--- src/rtl/glasfaser_pkg.sv ---
// Shared types and constants for the glasfaser audio path.
package glasfaser_pkg;

    localparam int FLASH_ADDR_W = 24;

    typedef logic [31:0] sample_t;

    localparam logic [FLASH_ADDR_W-1:0] DEFAULT_BASE_ADDR = 24'h000000;
    localparam logic [FLASH_ADDR_W-1:0] DEFAULT_SIZE      = 24'h0EA600;

    typedef enum logic [0:0] {
        ST_IDLE = 1'b0,
        ST_REQ  = 1'b1
    } req_state_e;

    // Next word address inside the circular region. The sum is formed one bit
    // wider than the address so a region ending at the top of flash cannot
    // overflow before the wrap comparison.
    function automatic logic [FLASH_ADDR_W-1:0] next_addr(
        input logic [FLASH_ADDR_W-1:0] addr,
        input logic [FLASH_ADDR_W-1:0] base,
        input logic [FLASH_ADDR_W-1:0] size
    );
        logic [FLASH_ADDR_W:0] sum_s;
        logic [FLASH_ADDR_W:0] end_s;
        sum_s = {1'b0, addr} + (FLASH_ADDR_W+1)'(4);
        end_s = {1'b0, base} + {1'b0, size};
        if (sum_s == end_s) begin
            next_addr = base;
        end else begin
            next_addr = sum_s[FLASH_ADDR_W-1:0];
        end
    endfunction

endpackage

--- src/rtl/sync_fifo.sv ---
// Register-based synchronous FIFO. Pointers carry one extra wrap bit so a
// full buffer and an empty buffer are told apart without a separate flag.
module sync_fifo #(
    parameter int WIDTH = 32,
    parameter int DEPTH = 8
) (
    input  logic                     clk,
    input  logic                     resetn,
    input  logic                     push,
    input  logic [WIDTH-1:0]         push_data,
    input  logic                     pop,
    output logic [WIDTH-1:0]         head_o,
    output logic                     full_o,
    output logic                     empty_o,
    output logic [$clog2(DEPTH):0]   level_o
);

    localparam int AW = $clog2(DEPTH);
    localparam int PW = AW + 1;

    logic [WIDTH-1:0] mem_q [DEPTH];
    logic [WIDTH-1:0] mem_d [DEPTH];
    logic [PW-1:0]    wr_ptr_q, wr_ptr_d;
    logic [PW-1:0]    rd_ptr_q, rd_ptr_d;
    logic [PW-1:0]    level_q, level_d;
    logic             do_push_s;
    logic             do_pop_s;

    assign empty_o = (wr_ptr_q == rd_ptr_q);
    assign full_o  = (wr_ptr_q[AW] != rd_ptr_q[AW]) &&
                     (wr_ptr_q[AW-1:0] == rd_ptr_q[AW-1:0]);
    assign head_o  = mem_q[rd_ptr_q[AW-1:0]];
    assign level_o = level_q;

    // Next-state for storage, pointers and occupancy; overflow/underflow are blocked here.
    always_comb begin
        do_push_s = push & ~full_o;
        do_pop_s  = pop & ~empty_o;
        mem_d     = mem_q;
        wr_ptr_d  = wr_ptr_q;
        rd_ptr_d  = rd_ptr_q;
        level_d   = level_q;
        if (do_push_s) begin
            mem_d[wr_ptr_q[AW-1:0]] = push_data;
            wr_ptr_d                = wr_ptr_q + PW'(1);
        end else begin
            wr_ptr_d = wr_ptr_q;
        end
        if (do_pop_s) begin
            rd_ptr_d = rd_ptr_q + PW'(1);
        end else begin
            rd_ptr_d = rd_ptr_q;
        end
        case ({do_push_s, do_pop_s})
            2'b10:   level_d = level_q + PW'(1);
            2'b01:   level_d = level_q - PW'(1);
            default: level_d = level_q;
        endcase
    end

    // FIFO state registers.
    always_ff @(posedge clk or negedge resetn) begin
        if (!resetn) begin
            for (int i = 0; i < DEPTH; i++) begin
                mem_q[i] <= '0;
            end
            wr_ptr_q <= '0;
            rd_ptr_q <= '0;
            level_q  <= '0;
        end else begin
            mem_q    <= mem_d;
            wr_ptr_q <= wr_ptr_d;
            rd_ptr_q <= rd_ptr_d;
            level_q  <= level_d;
        end
    end

endmodule

--- src/rtl/audio_prefetch.sv ---
// Flash-to-S/PDIF prefetch buffer: walks a circular PCM region one stereo word
// at a time, keeps a small FIFO topped up and answers each sample request
// with the next word, or with silence (counted) when starved.
module audio_prefetch
    import glasfaser_pkg::*;
#(
    parameter logic [FLASH_ADDR_W-1:0] BASE_ADDR = DEFAULT_BASE_ADDR,
    parameter logic [FLASH_ADDR_W-1:0] SIZE      = DEFAULT_SIZE,
    parameter int                      DEPTH     = 8
) (
    input  logic                      clk,
    input  logic                      resetn,
    input  logic                      enable,
    output logic                      flash_valid,
    output logic [FLASH_ADDR_W-1:0]   flash_addr,
    input  logic                      flash_ready,
    input  logic [31:0]               flash_rdata,
    input  logic                      sample_req,
    output logic [31:0]               sample_o,
    output logic [$clog2(DEPTH):0]    level_o,
    output logic [7:0]                underrun_cnt_o
);

    localparam int LW = $clog2(DEPTH) + 1;
    localparam logic [LW-1:0] DEPTH_L = LW'(DEPTH);

    req_state_e              state_q, state_d;
    logic [FLASH_ADDR_W-1:0] addr_q, addr_d;
    sample_t                 sample_q, sample_d;
    logic [7:0]              underrun_q, underrun_d;

    logic                    push_s;
    logic                    pop_s;
    sample_t                 head_s;
    logic                    full_s;
    logic                    empty_s;
    logic [LW-1:0]           level_s;

    sync_fifo #(
        .WIDTH (32),
        .DEPTH (DEPTH)
    ) u_fifo (
        .clk       (clk),
        .resetn    (resetn),
        .push      (push_s),
        .push_data (flash_rdata),
        .pop       (pop_s),
        .head_o    (head_s),
        .full_o    (full_s),
        .empty_o   (empty_s),
        .level_o   (level_s)
    );

    // Request FSM and address generator: one outstanding read, never abandoned.
    always_comb begin
        state_d = state_q;
        addr_d  = addr_q;
        push_s  = 1'b0;
        case (state_q)
            ST_IDLE: begin
                if (enable && (level_s < DEPTH_L)) begin
                    state_d = ST_REQ;
                end else begin
                    state_d = ST_IDLE;
                end
            end
            ST_REQ: begin
                if (flash_ready) begin
                    push_s  = ~full_s;
                    addr_d  = next_addr(addr_q, BASE_ADDR, SIZE);
                    state_d = ST_IDLE;
                end else begin
                    state_d = ST_REQ;
                end
            end
            default: begin
                state_d = ST_IDLE;
            end
        endcase
    end

    // Sample service: hand out the head word, or silence plus a saturating underrun count.
    always_comb begin
        sample_d   = sample_q;
        underrun_d = underrun_q;
        pop_s      = 1'b0;
        if (sample_req) begin
            if (!empty_s) begin
                sample_d = head_s;
                pop_s    = 1'b1;
            end else begin
                sample_d = 32'h0000_0000;
                if (underrun_q == 8'hFF) begin
                    underrun_d = 8'hFF;
                end else begin
                    underrun_d = underrun_q + 8'h01;
                end
            end
        end else begin
            sample_d = sample_q;
        end
    end

    // Control, address, sample and counter registers.
    always_ff @(posedge clk or negedge resetn) begin
        if (!resetn) begin
            state_q    <= ST_IDLE;
            addr_q     <= BASE_ADDR;
            sample_q   <= 32'h0000_0000;
            underrun_q <= 8'h00;
        end else begin
            state_q    <= state_d;
            addr_q     <= addr_d;
            sample_q   <= sample_d;
            underrun_q <= underrun_d;
        end
    end

    assign flash_valid    = (state_q == ST_REQ);
    assign flash_addr     = addr_q;
    assign sample_o       = sample_q;
    assign level_o        = level_s;
    assign underrun_cnt_o = underrun_q;

endmodule
--- config.mk ---
export PLATFORM = ihp-sg13g2
export DESIGN_NAME = audio_prefetch
export DESIGN_NICKNAME = d
export VERILOG_FILES = /design/src/rtl/glasfaser_pkg.sv /design/src/rtl/sync_fifo.sv /design/src/rtl/audio_prefetch.sv
export SDC_FILE = /design/constraint.sdc
export NUM_CORES = 1
export LEC_CHECK = 0
export ABC_AREA = 1
export BUFFER_PORTS_ARGS = -buffer_cell sg13g2_buf_2
export CELL_PAD_IN_SITES_DETAIL_PLACEMENT = 0
export CELL_PAD_IN_SITES_GLOBAL_PLACEMENT = 2
export CORE_ASPECT_RATIO = 0.5
export CORE_MARGIN = 17
export CORE_UTILIZATION = 44
export CTS_CLUSTER_DIAMETER = 150
export DETAILED_ROUTE_END_ITERATION = 7
export GPL_ROUTABILITY_DRIVEN = 0
export PLACE_DENSITY = 0.84
export RECOVER_POWER = 25
export SETUP_SLACK_MARGIN = 0.05
export SYNTH_ARGS = -nofsm -noshare
export SYNTH_HDL_FRONTEND = slang
export SYNTH_SLANG_ARGS = --single-unit
--- constraint.sdc ---
create_clock -name clk -period 4.7 [get_ports clk]
set_input_delay 0.235 -clock clk [delete_from_list [all_inputs] [get_ports clk]]
set_output_delay 0.235 -clock clk [all_outputs]
set_load 0.02 [all_outputs]
==> metrics.txt, run 1 <==
CP Class reg -> reg; Slew Viols, Final 0; Peak VDD IR 3.60 mV; fin nets 1955; post-synth top area share 59.0%; Post-synth top cells nand2_1, dfrbpq_1, o21ai_1; DP HPWL about 40000 µm; minimum clock period 2.25 ns; Tightest Hold Check Type in -> reg; Crit Path Max Fanout 8; vias in the first global route 12700; die area approximately 0.082 mm²; cell count after synthesis about 1700; Sw Ratio 25.5%; LEAKAGE 2050 nW; Cell variety after synth 28; Ant. Diodes 0; maxcap violations 0; flop2flop setup slack between 2 and 2.5 ns; row cnt 46; switching power approximately 0.0028 W; cell internal pwr 0.00821 W; synthesized area per cell 16.4 µm²; H-Tree Level Count 3; filler instances about 3500; Chip Width approximately 390 µm; Comb power frac 22.7%; post-route ant nets 0; clock slew at reported path FFs 0.03 ns; largest net degree at the start of global routing 9; Vias/cell 6.37; hold buffer count at cts 0; slew margin rel. roughly four fifths; reg2reg start flash_valid; Setup TNS Final 0 ns; Inserted Clock Buffers 51; hold path cells 3; crit path launch type register; RR Endpoint u_fifo.mem_q[23]; power share of the clock group between 20 and 25%; Remaining DRCs 0; area leader, netlist dfrbpq_1; Reg2Reg Depth 11; CTS root buffer buf_16; Setup WS pre-CTS 2.43 ns; post-synthesis sequential element count 331; critical path capture point type register; post-cts resize count 0; Initial Util between 40% and 50%; outcome complete, no violations; routed wire length 55600 µm; via count 12300; wire per inst 28.9 µm; first-pass GRT wire length 87200 µm; most common cell in the netlist nand2_1; Synthesis Warnings 1; IO Count about 110; Synth area leaders dfrbpq_1, o21ai_1, nand2_1; Power Dens Cells 349 mW/mm²; CTS tree done; worst skew pair latency 0.28 ns; Setup Fix Bufs, Post-CTS 0; Synth Flop Type dfrbpq_1; cell area after synthesis 0.0275 mm²; Req. time, crit path 4.83 ns; Slew @ Worst Pin 0.535 ns; sequential cell area ~0.016 mm²; post-layout worst setup margin about 2.5 ns; GRT Residual Overflow 0; RSZ-0062 raised after global routing false; CTS Sinks 331; Max Clk Rate roughly 450 MHz; placed cell count 1865; final cell utilization of the core 51.4%; multi-input logic area 0.00986 mm²; GRT Resource Usage Total 8.71%; Hold Path Origin enable; die height 211 µm; initial antenna violation count 0; setup violators final 0; Cell Count, Final, Fillers Out 1923; Tapcell Cnt 0; core box area ~0.061 mm²; layout cell share with drive strength beyond 1 6.50%; CP Data Arrival Time between 2 and 2.5 ns; Tcrit/Tclk final 47.8%; drt first pass iters 5; final hold vios 0; First DRT Iteration DRCs 569; clk_skew 0.00750 ns; register share of total power between 50% and 60%; Worst Hold Endpoint flash_valid; Layout area overhead 14.8%; max-fanout violation count 0; sequential area share after synthesis 59.0%; clk buf depth 3; port buffer count 103
[power groups by stage]
stage / sequential, W / combinational, W / clock, W
after detailed placement: 0.00588 / 0.00252 / 0
after CTS: 0.00586 / 0.00254 / 0.00269
after global placement: 0.00585 / 0.00246 / 0
final: 0.00586 / 0.00250 / 0.00266
after floorplan: 0.00586 / 0.00164 / 0
after global routing: 0.00594 / 0.00280 / 0.00280
[cell usage in the layout (no fill, tap or decap), types with 2 or more instances in the layout]
master,netlist,final
nor2b_1,6,6
tielo,1,2
a22oi_1,43,43
nand2_1,333,334
buf_2,1,46
xnor2_1,25,25
nor2_2,2,2
nor4_1,2,2
inv_1,107,107
buf_1,109,255
nand4_1,5,5
a21oi_1,33,33
nor3_2,3,3
o21ai_1,301,301
xor2_1,2,2
a21o_1,4,4
buf_16,0,58
and2_1,2,2
dfrbpq_1,331,331
nor2_1,32,32
nand2b_1,131,131
nor3_1,7,7
nand2_2,16,15
nand3_1,174,174
[layer usage]
metal	vias to the layer above	global-route usage (%)	wire, µm
Metal5	-	0	5
Metal4	2	0.0615	746
Metal3	158	14.8	25800
Metal2	5796	20.5	29000
Metal1	6302	-	-
[cell families (layout without fill, tap and decap cells)]
logic type	after synthesis	in the layout	share of synthesized area [%]
XOR/XNOR	27	27	1.43
AND/OR/NAND/NOR	714	714	21.4
buffers and inverters	219	466	5.17
flip-flops	331	331	59.0
other	1	2	0.0264
multiplexers	1	1	0.0660
AO/OA/AOI/OAI	382	382	13.0
[critical path, stage by stage, from the launching register on]
cell,delay (ns)
dfrbpq_1,0.19
nand2_1,0.11
inv_1,0.16
nand2_1,0.21
nor3_1,0.24
nand2_1,0.23
buf_1,0.17
buf_1,0.16
buf_1,0.18
buf_1,0.17
buf_1,0.16
o21ai_1,0.12
[per-stage QoR]
stage	hold WS (ns)	cell area (µm²)	power (W)
floorplan	0.266	27500	0.00750
global placement	0.275	29000	0.00832
detailed placement	0.278	29000	0.00841
CTS	0.139	31700	0.0111
global route	0.141	31600	0.0115
finish	0.178	31600	0.0110
[worst max path at each step]
stage | start | end | slack, ns
floorplan | flash_addr[6] | flash_addr[19] | 3.04
global placement | flash_ready | u_fifo.mem_q[20] | 2.53
detailed placement | flash_ready | u_fifo.mem_q[23] | 2.43
CTS | flash_valid | u_fifo.mem_q[23] | 2.48
global route | flash_valid | u_fifo.mem_q[23] | 2.26
finish | flash_valid | u_fifo.mem_q[23] | 2.45
[sequential cells by signal, summed over array words and instances, names as in the netlist]
signal and cells:
flash_valid 1, u_fifo.mem_q 256, flash_addr 22, u_fifo.rd_ptr_q 4
sample_o 32, u_fifo.wr_ptr_q 4, underrun_cnt_o 8, u_fifo.level_o 4
[cell type report]
| cell class | instances | area share, % |
|---|---|---|
| clock buffers | 58 | 8.33 |
| multi-input cells | 1124 | 31.2 |
| tie cells | 2 | 0.0460 |
| flip-flops and latches | 331 | 51.4 |
| inverters | 107 | 1.85 |
| repair buffers | 301 | 7.18 |
(Power assumes the default switching activity.)
==> run 2: changes to the inputs <==
CORE_UTILIZATION = 40   (was 44)
PLACE_DENSITY = 0.77   (was 0.84)
clock period = 2.3 ns   (was 4.7 ns; I/O delays follow)
==> metrics.txt, run 2 (same netlist as run 1, synthesis figures left out) <==
outcome complete, no violations; minimum clock period roughly 2 ns; Tapcell Cnt 0; GRT Resource Usage Total 8.27%; CP Data Arrival Time 2.16 ns; Slew @ Worst Pin 0.367 ns; Crit-path slowest cell nor3_2; core box area about 0.067 mm²; Setup Fix Bufs, Post-CTS 0; H-Tree Level Count 3; power share of the clock group approximately a quarter; post-layout worst setup margin 0.296 ns; Vias/cell 6.30; IO Count 106; max-fanout violation count 0; Max Clk Rate between 400 and 500 MHz; CP Class reg -> reg; buffers and inverters on the worst path 0; Chip Width 405 µm; vias in the first global route about 13000; Inserted Clock Buffers 51; largest net degree at the start of global routing 9; cell internal pwr roughly 0.017 W; Crit path largest cell delay around 0.31 ns; most common cell after layout, fill and taps aside nand2_1; port buffer count 103; fin nets 1979; Req. time, crit path 2.46 ns; Tcrit/Tclk final slightly below 90%; Layout area overhead 16.1%; CTS tree done; Remaining DRCs 0; slew margin rel. 85.4%; wire per inst 29.1 µm; clk_skew 0.00752 ns; layout cell share with drive strength beyond 1 9.86%; Tightest Hold Check Type in -> reg; row cnt 48; DP HPWL about 42000 µm; Power Dens Cells 710 mW/mm²; LEAKAGE 2380 nW; crit path launch type register; multi-input logic area 0.00986 mm²; Peak VDD IR ~28 mV; first-pass GRT wire length 89100 µm; crit-path cells nor2b_2 > nand3_1 > nor3_2 > nand4_1 > nor3_2 > nand4_1 > nand2_2 > nand3_1 > nand2_2 > nand2_2; routed wire length roughly 57000 µm; post-cts resize count 0; RSZ-0062 raised after global routing false; commonest non-fill, non-tap cells in the layout nand2_1, dfrbpq_1, o21ai_1; CP delay by family, top simple AND/OR/NAND/NOR gates; CTS root buffer buf_16; CTS Sinks 331; drt first pass iters 5; Sw Ratio between 20% and 30%; Largest register FFs 256; Crit Path Max Fanout 8; clk buf depth 3; clock slew at reported path FFs roughly 0.020 ns; GRT Residual Overflow 0; initial antenna violation count 0; Initial Util approximately 41%; Ant. Diodes 0; cell repeated most along the worst path nand2_2; Setup WS pre-CTS 0.263 ns; via count 12300; First DRT Iteration DRCs 508; Setup TNS Final 0 ns; critical path capture point type register; die height 219 µm; hold_ws ~0.082 ns; switching power 0.00579 W; register share of total power 52.7%; maxcap violations 0; worst skew pair latency roughly 0.28 ns; final hold vios 0; Biggest register u_fifo.mem_q; die area roughly 0.09 mm²; hold buffer count at cts 1; filler instances 3965; setup violators final 0; Comb power frac between 20% and 30%; Slew Viols, Final 0; sequential cell area 0.0162 mm²; post-route ant nets 0
## run 2: cell count changes in the layout (fill, tap and decap cells not counted), sizes merged
cell,previous run,this run
buf,359,382
dlygate4sd3,0,1
## run 2: area by class of cell
class,count,area share (%)
clock buffers,58,8.24
inverters,107,1.82
multi-input cells,1124,30.9
flip-flops and latches,331,50.8
tie cells,2,0.0455
repair buffers,325,8.19
## run 2: power groups by stage
stage / Sequential [W] / Clock, W / Combinational, W
3_3_place_gp: 0.0120 / 0 / 0.00518
4_1_cts: 0.0120 / 0.00551 / 0.00531
2_1_floorplan: 0.0120 / 0 / 0.00335
5_1_grt: 0.0121 / 0.00573 / 0.00595
3_5_place_dp: 0.0120 / 0 / 0.00528
6_report: 0.0120 / 0.00546 / 0.00525
## run 2: worst reg2reg max path, stage by stage, from the launching register on
cell,delay (ns)
dfrbpq_1,0.23
nor2b_2,0.15
nand3_1,0.13
nor3_2,0.14
nand4_1,0.26
nor3_2,0.31
nand4_1,0.18
nand2_2,0.09
nand3_1,0.28
nand2_2,0.08
nand2_2,0.04
## run 2: path summary, 6_finish.rpt
| check | startpoint | endpoint | slack (ns) | cells past startpoint |
|---|---|---|---|---|
| max in group asynchronous | resetn | u_fifo.mem_q[40] | 1.12 | 5 |
| hold / removal | sample_req | sample_o[25] | 0.08 | 2 |
| setup reg to reg | flash_addr[6] | flash_addr[19] | 0.30 | 10 |
| setup / recovery | flash_addr[6] | flash_addr[19] | 0.30 | 10 |
| min in group asynchronous | resetn | u_fifo.mem_q[51] | 0.30 | 2 |
| hold reg to reg | u_fifo.mem_q[84] | u_fifo.mem_q[84] | 0.28 | 2 |
## run 2: metrics by stage
stage,instances,util [%],total power [W],area [µm²]
floorplan,1676,-,0.0153,27500
global placement,1888,43.7,0.0171,29300
detailed placement,1888,43.7,0.0173,29300
CTS,1947,47.6,0.0228,32000
global route,1947,47.5,0.0238,31900
finish,1947,47.5,0.0227,31900
## run 2: routing by layer
metal	vias up	track usage, %	wire, µm
Metal4	0	0	730
Metal1	6354	-	-
Metal2	5772	18.8	28600
Metal5	-	0	0
Metal3	136	14.7	27400
==> run 3: changes to the inputs <==
CORE_UTILIZATION = 44   (was 40)
HOLD_SLACK_MARGIN = 0.08   (was unset)
PLACE_DENSITY = 0.84   (was 0.77)
clock period = 2.53 ns   (was 2.3 ns; I/O delays follow)
==> metrics.txt, run 3 (same netlist as run 1, synthesis figures left out) <==
row cnt 46; slew margin rel. a little over four fifths; drt first pass iters 4; via count 12200; RSZ-0062 raised after global routing false; Chip Width between 300 and 400 µm; outcome complete, no violations; commonest non-fill, non-tap cells in the layout nand2_1, dfrbpq_1, o21ai_1; Vias/cell 6.31; fin nets between 1500 and 2000; Inserted Clock Buffers between 50 and 60; Tcrit/Tclk final 78.7%; register share of total power 53.0%; clk buf depth 3; Slew Viols, Final 0; Slew @ Worst Pin 0.391 ns; Metal4 WL 890 µm; Setup Fix Bufs, Post-CTS 0; Remaining DRCs 0; CTS Sinks approximately 330; wl on Metal2 ~28000 µm; max-fanout violation count 0; vias in the first global route approximately 13000; Metal3 routed WL 26700 µm; CTS root buffer buf_16; first-pass GRT wire length 87200 µm; CTS tree done; Final Total Pwr 0.0205 W; initial antenna violation count 0; CP Class reg -> reg; Biggest register u_fifo.mem_q; Sw Ratio between 20 and 30%; GRT Resource Usage Total 8.72%; maxcap violations 0; wire per inst 28.6 µm; power share of the clock group 24.1%; layout cell share with drive strength beyond 1 8.51%; Tightest Hold Check Type in -> reg; cell internal pwr 0.0153 W; CP Data Arrival Time approximately 2.2 ns; Largest register FFs 256; clk_skew 0.00621 ns; most common cell after layout, fill and taps aside nand2_1; worst skew pair latency roughly 0.28 ns; Peak VDD IR roughly 13 mV; Ant. Diodes 0; IO Count 106; critical path capture point type register; largest net degree at the start of global routing 9; Comb power frac 22.8%; switching power roughly 0.0052 W; core box area 0.0614 mm²; Cell Count, Final, Fillers Out 1939; setup violators final 0; Initial Util 44.8%; H-Tree Level Count 3; Setup WS pre-CTS ~0.55 ns; post-route ant nets 0; Layout area overhead 15.6%; clock slew at reported path FFs 0.03 ns; placed cell count 1879; post-cts resize count 0; final hold vios 0; Crit Path Max Fanout 8; Setup TNS Final 0 ns; post-layout worst setup margin 0.540 ns; routed wire length approximately 55000 µm; LEAKAGE 2040 nW; Max Clk Rate 502 MHz; port buffer count 103; minimum clock period between 1.5 and 2 ns; GRT Residual Overflow 0; hold buffer count at cts 2; First DRT Iteration DRCs 497; DP HPWL ~42000 µm; Req. time, crit path 2.69 ns; Tapcell Cnt 0; Power Dens Cells 645 mW/mm²; crit path launch type register; die area 0.0817 mm²; die height 211 µm
-- run 3: changes by cell type in the layout (fill, tap and decap cells not counted) --
cell / previous run / this run
dlygate4sd3_1: 1 / 2
buf_4: 8 / 2
buf_1: 212 / 230
buf_2: 104 / 83
-- run 3: worst paths after layout --
check	end	cells past startpoint	slack, ns	startpoint
max reg2reg	flash_addr[18]	12	0.54	flash_addr[6]
max	flash_addr[18]	12	0.54	flash_addr[6]
min in group asynchronous	u_fifo.mem_q[89]	1	0.24	resetn
max in group asynchronous	u_fifo.mem_q[29]	5	1.28	resetn
min reg2reg	u_fifo.mem_q[80]	2	0.28	u_fifo.mem_q[80]
min	u_fifo.mem_q[249]	3	0.17	flash_rdata[25]
-- run 3: layer usage --
layer	up-vias	global-route usage (%)	share of wire (%)
Metal1	6344	-	-
Metal2	5739	19.7	50
Metal3	158	15.5	48
Metal4	0	0	1.6
Metal5	-	0	0
-- run 3: area by class of cell --
type / count / area [µm²]
flip-flops and latches: 331 / 16200
repair buffers: 317 / 2480
clock buffers: 58 / 2630
fillers: 3467 / 29600
inverters: 107 / 582
multi-input cells: 1124 / 9860
tie cells: 2 / 14.5
-- run 3: critical path, cell delays in order (launching register included) --
cell      delay, ns
dfrbpq_1       0.22
nor2b_2        0.15
nand3_1        0.13
nor3_2         0.13
nand4_1        0.27
nor3_2         0.28
nand2_2        0.08
nand2_1        0.06
nand2_2        0.06
nor2_1         0.08
nand3_1        0.28
nand2_2        0.08
nand2_2        0.05
-- run 3: metrics by stage --
stage          instance area (µm²)  util [%]  hold slack (ns)
2_1_floorplan                27500         -            0.224
3_3_place_gp                 29200      47.5            0.275
3_5_place_dp                 29200      47.5            0.279
4_1_cts                      31900      51.9           0.0960
5_1_grt                      31800      51.7            0.154
6_report                     31800      51.7            0.171
-- run 3: power groups by stage --
stage          clock [W]  sequential, W  combinational [W]
3_5_place_dp           0         0.0109            0.00472
4_1_cts          0.00499         0.0109            0.00475
2_1_floorplan          0         0.0109            0.00305
5_1_grt          0.00519         0.0110            0.00528
6_report         0.00495         0.0109            0.00468
3_3_place_gp           0         0.0109            0.00462
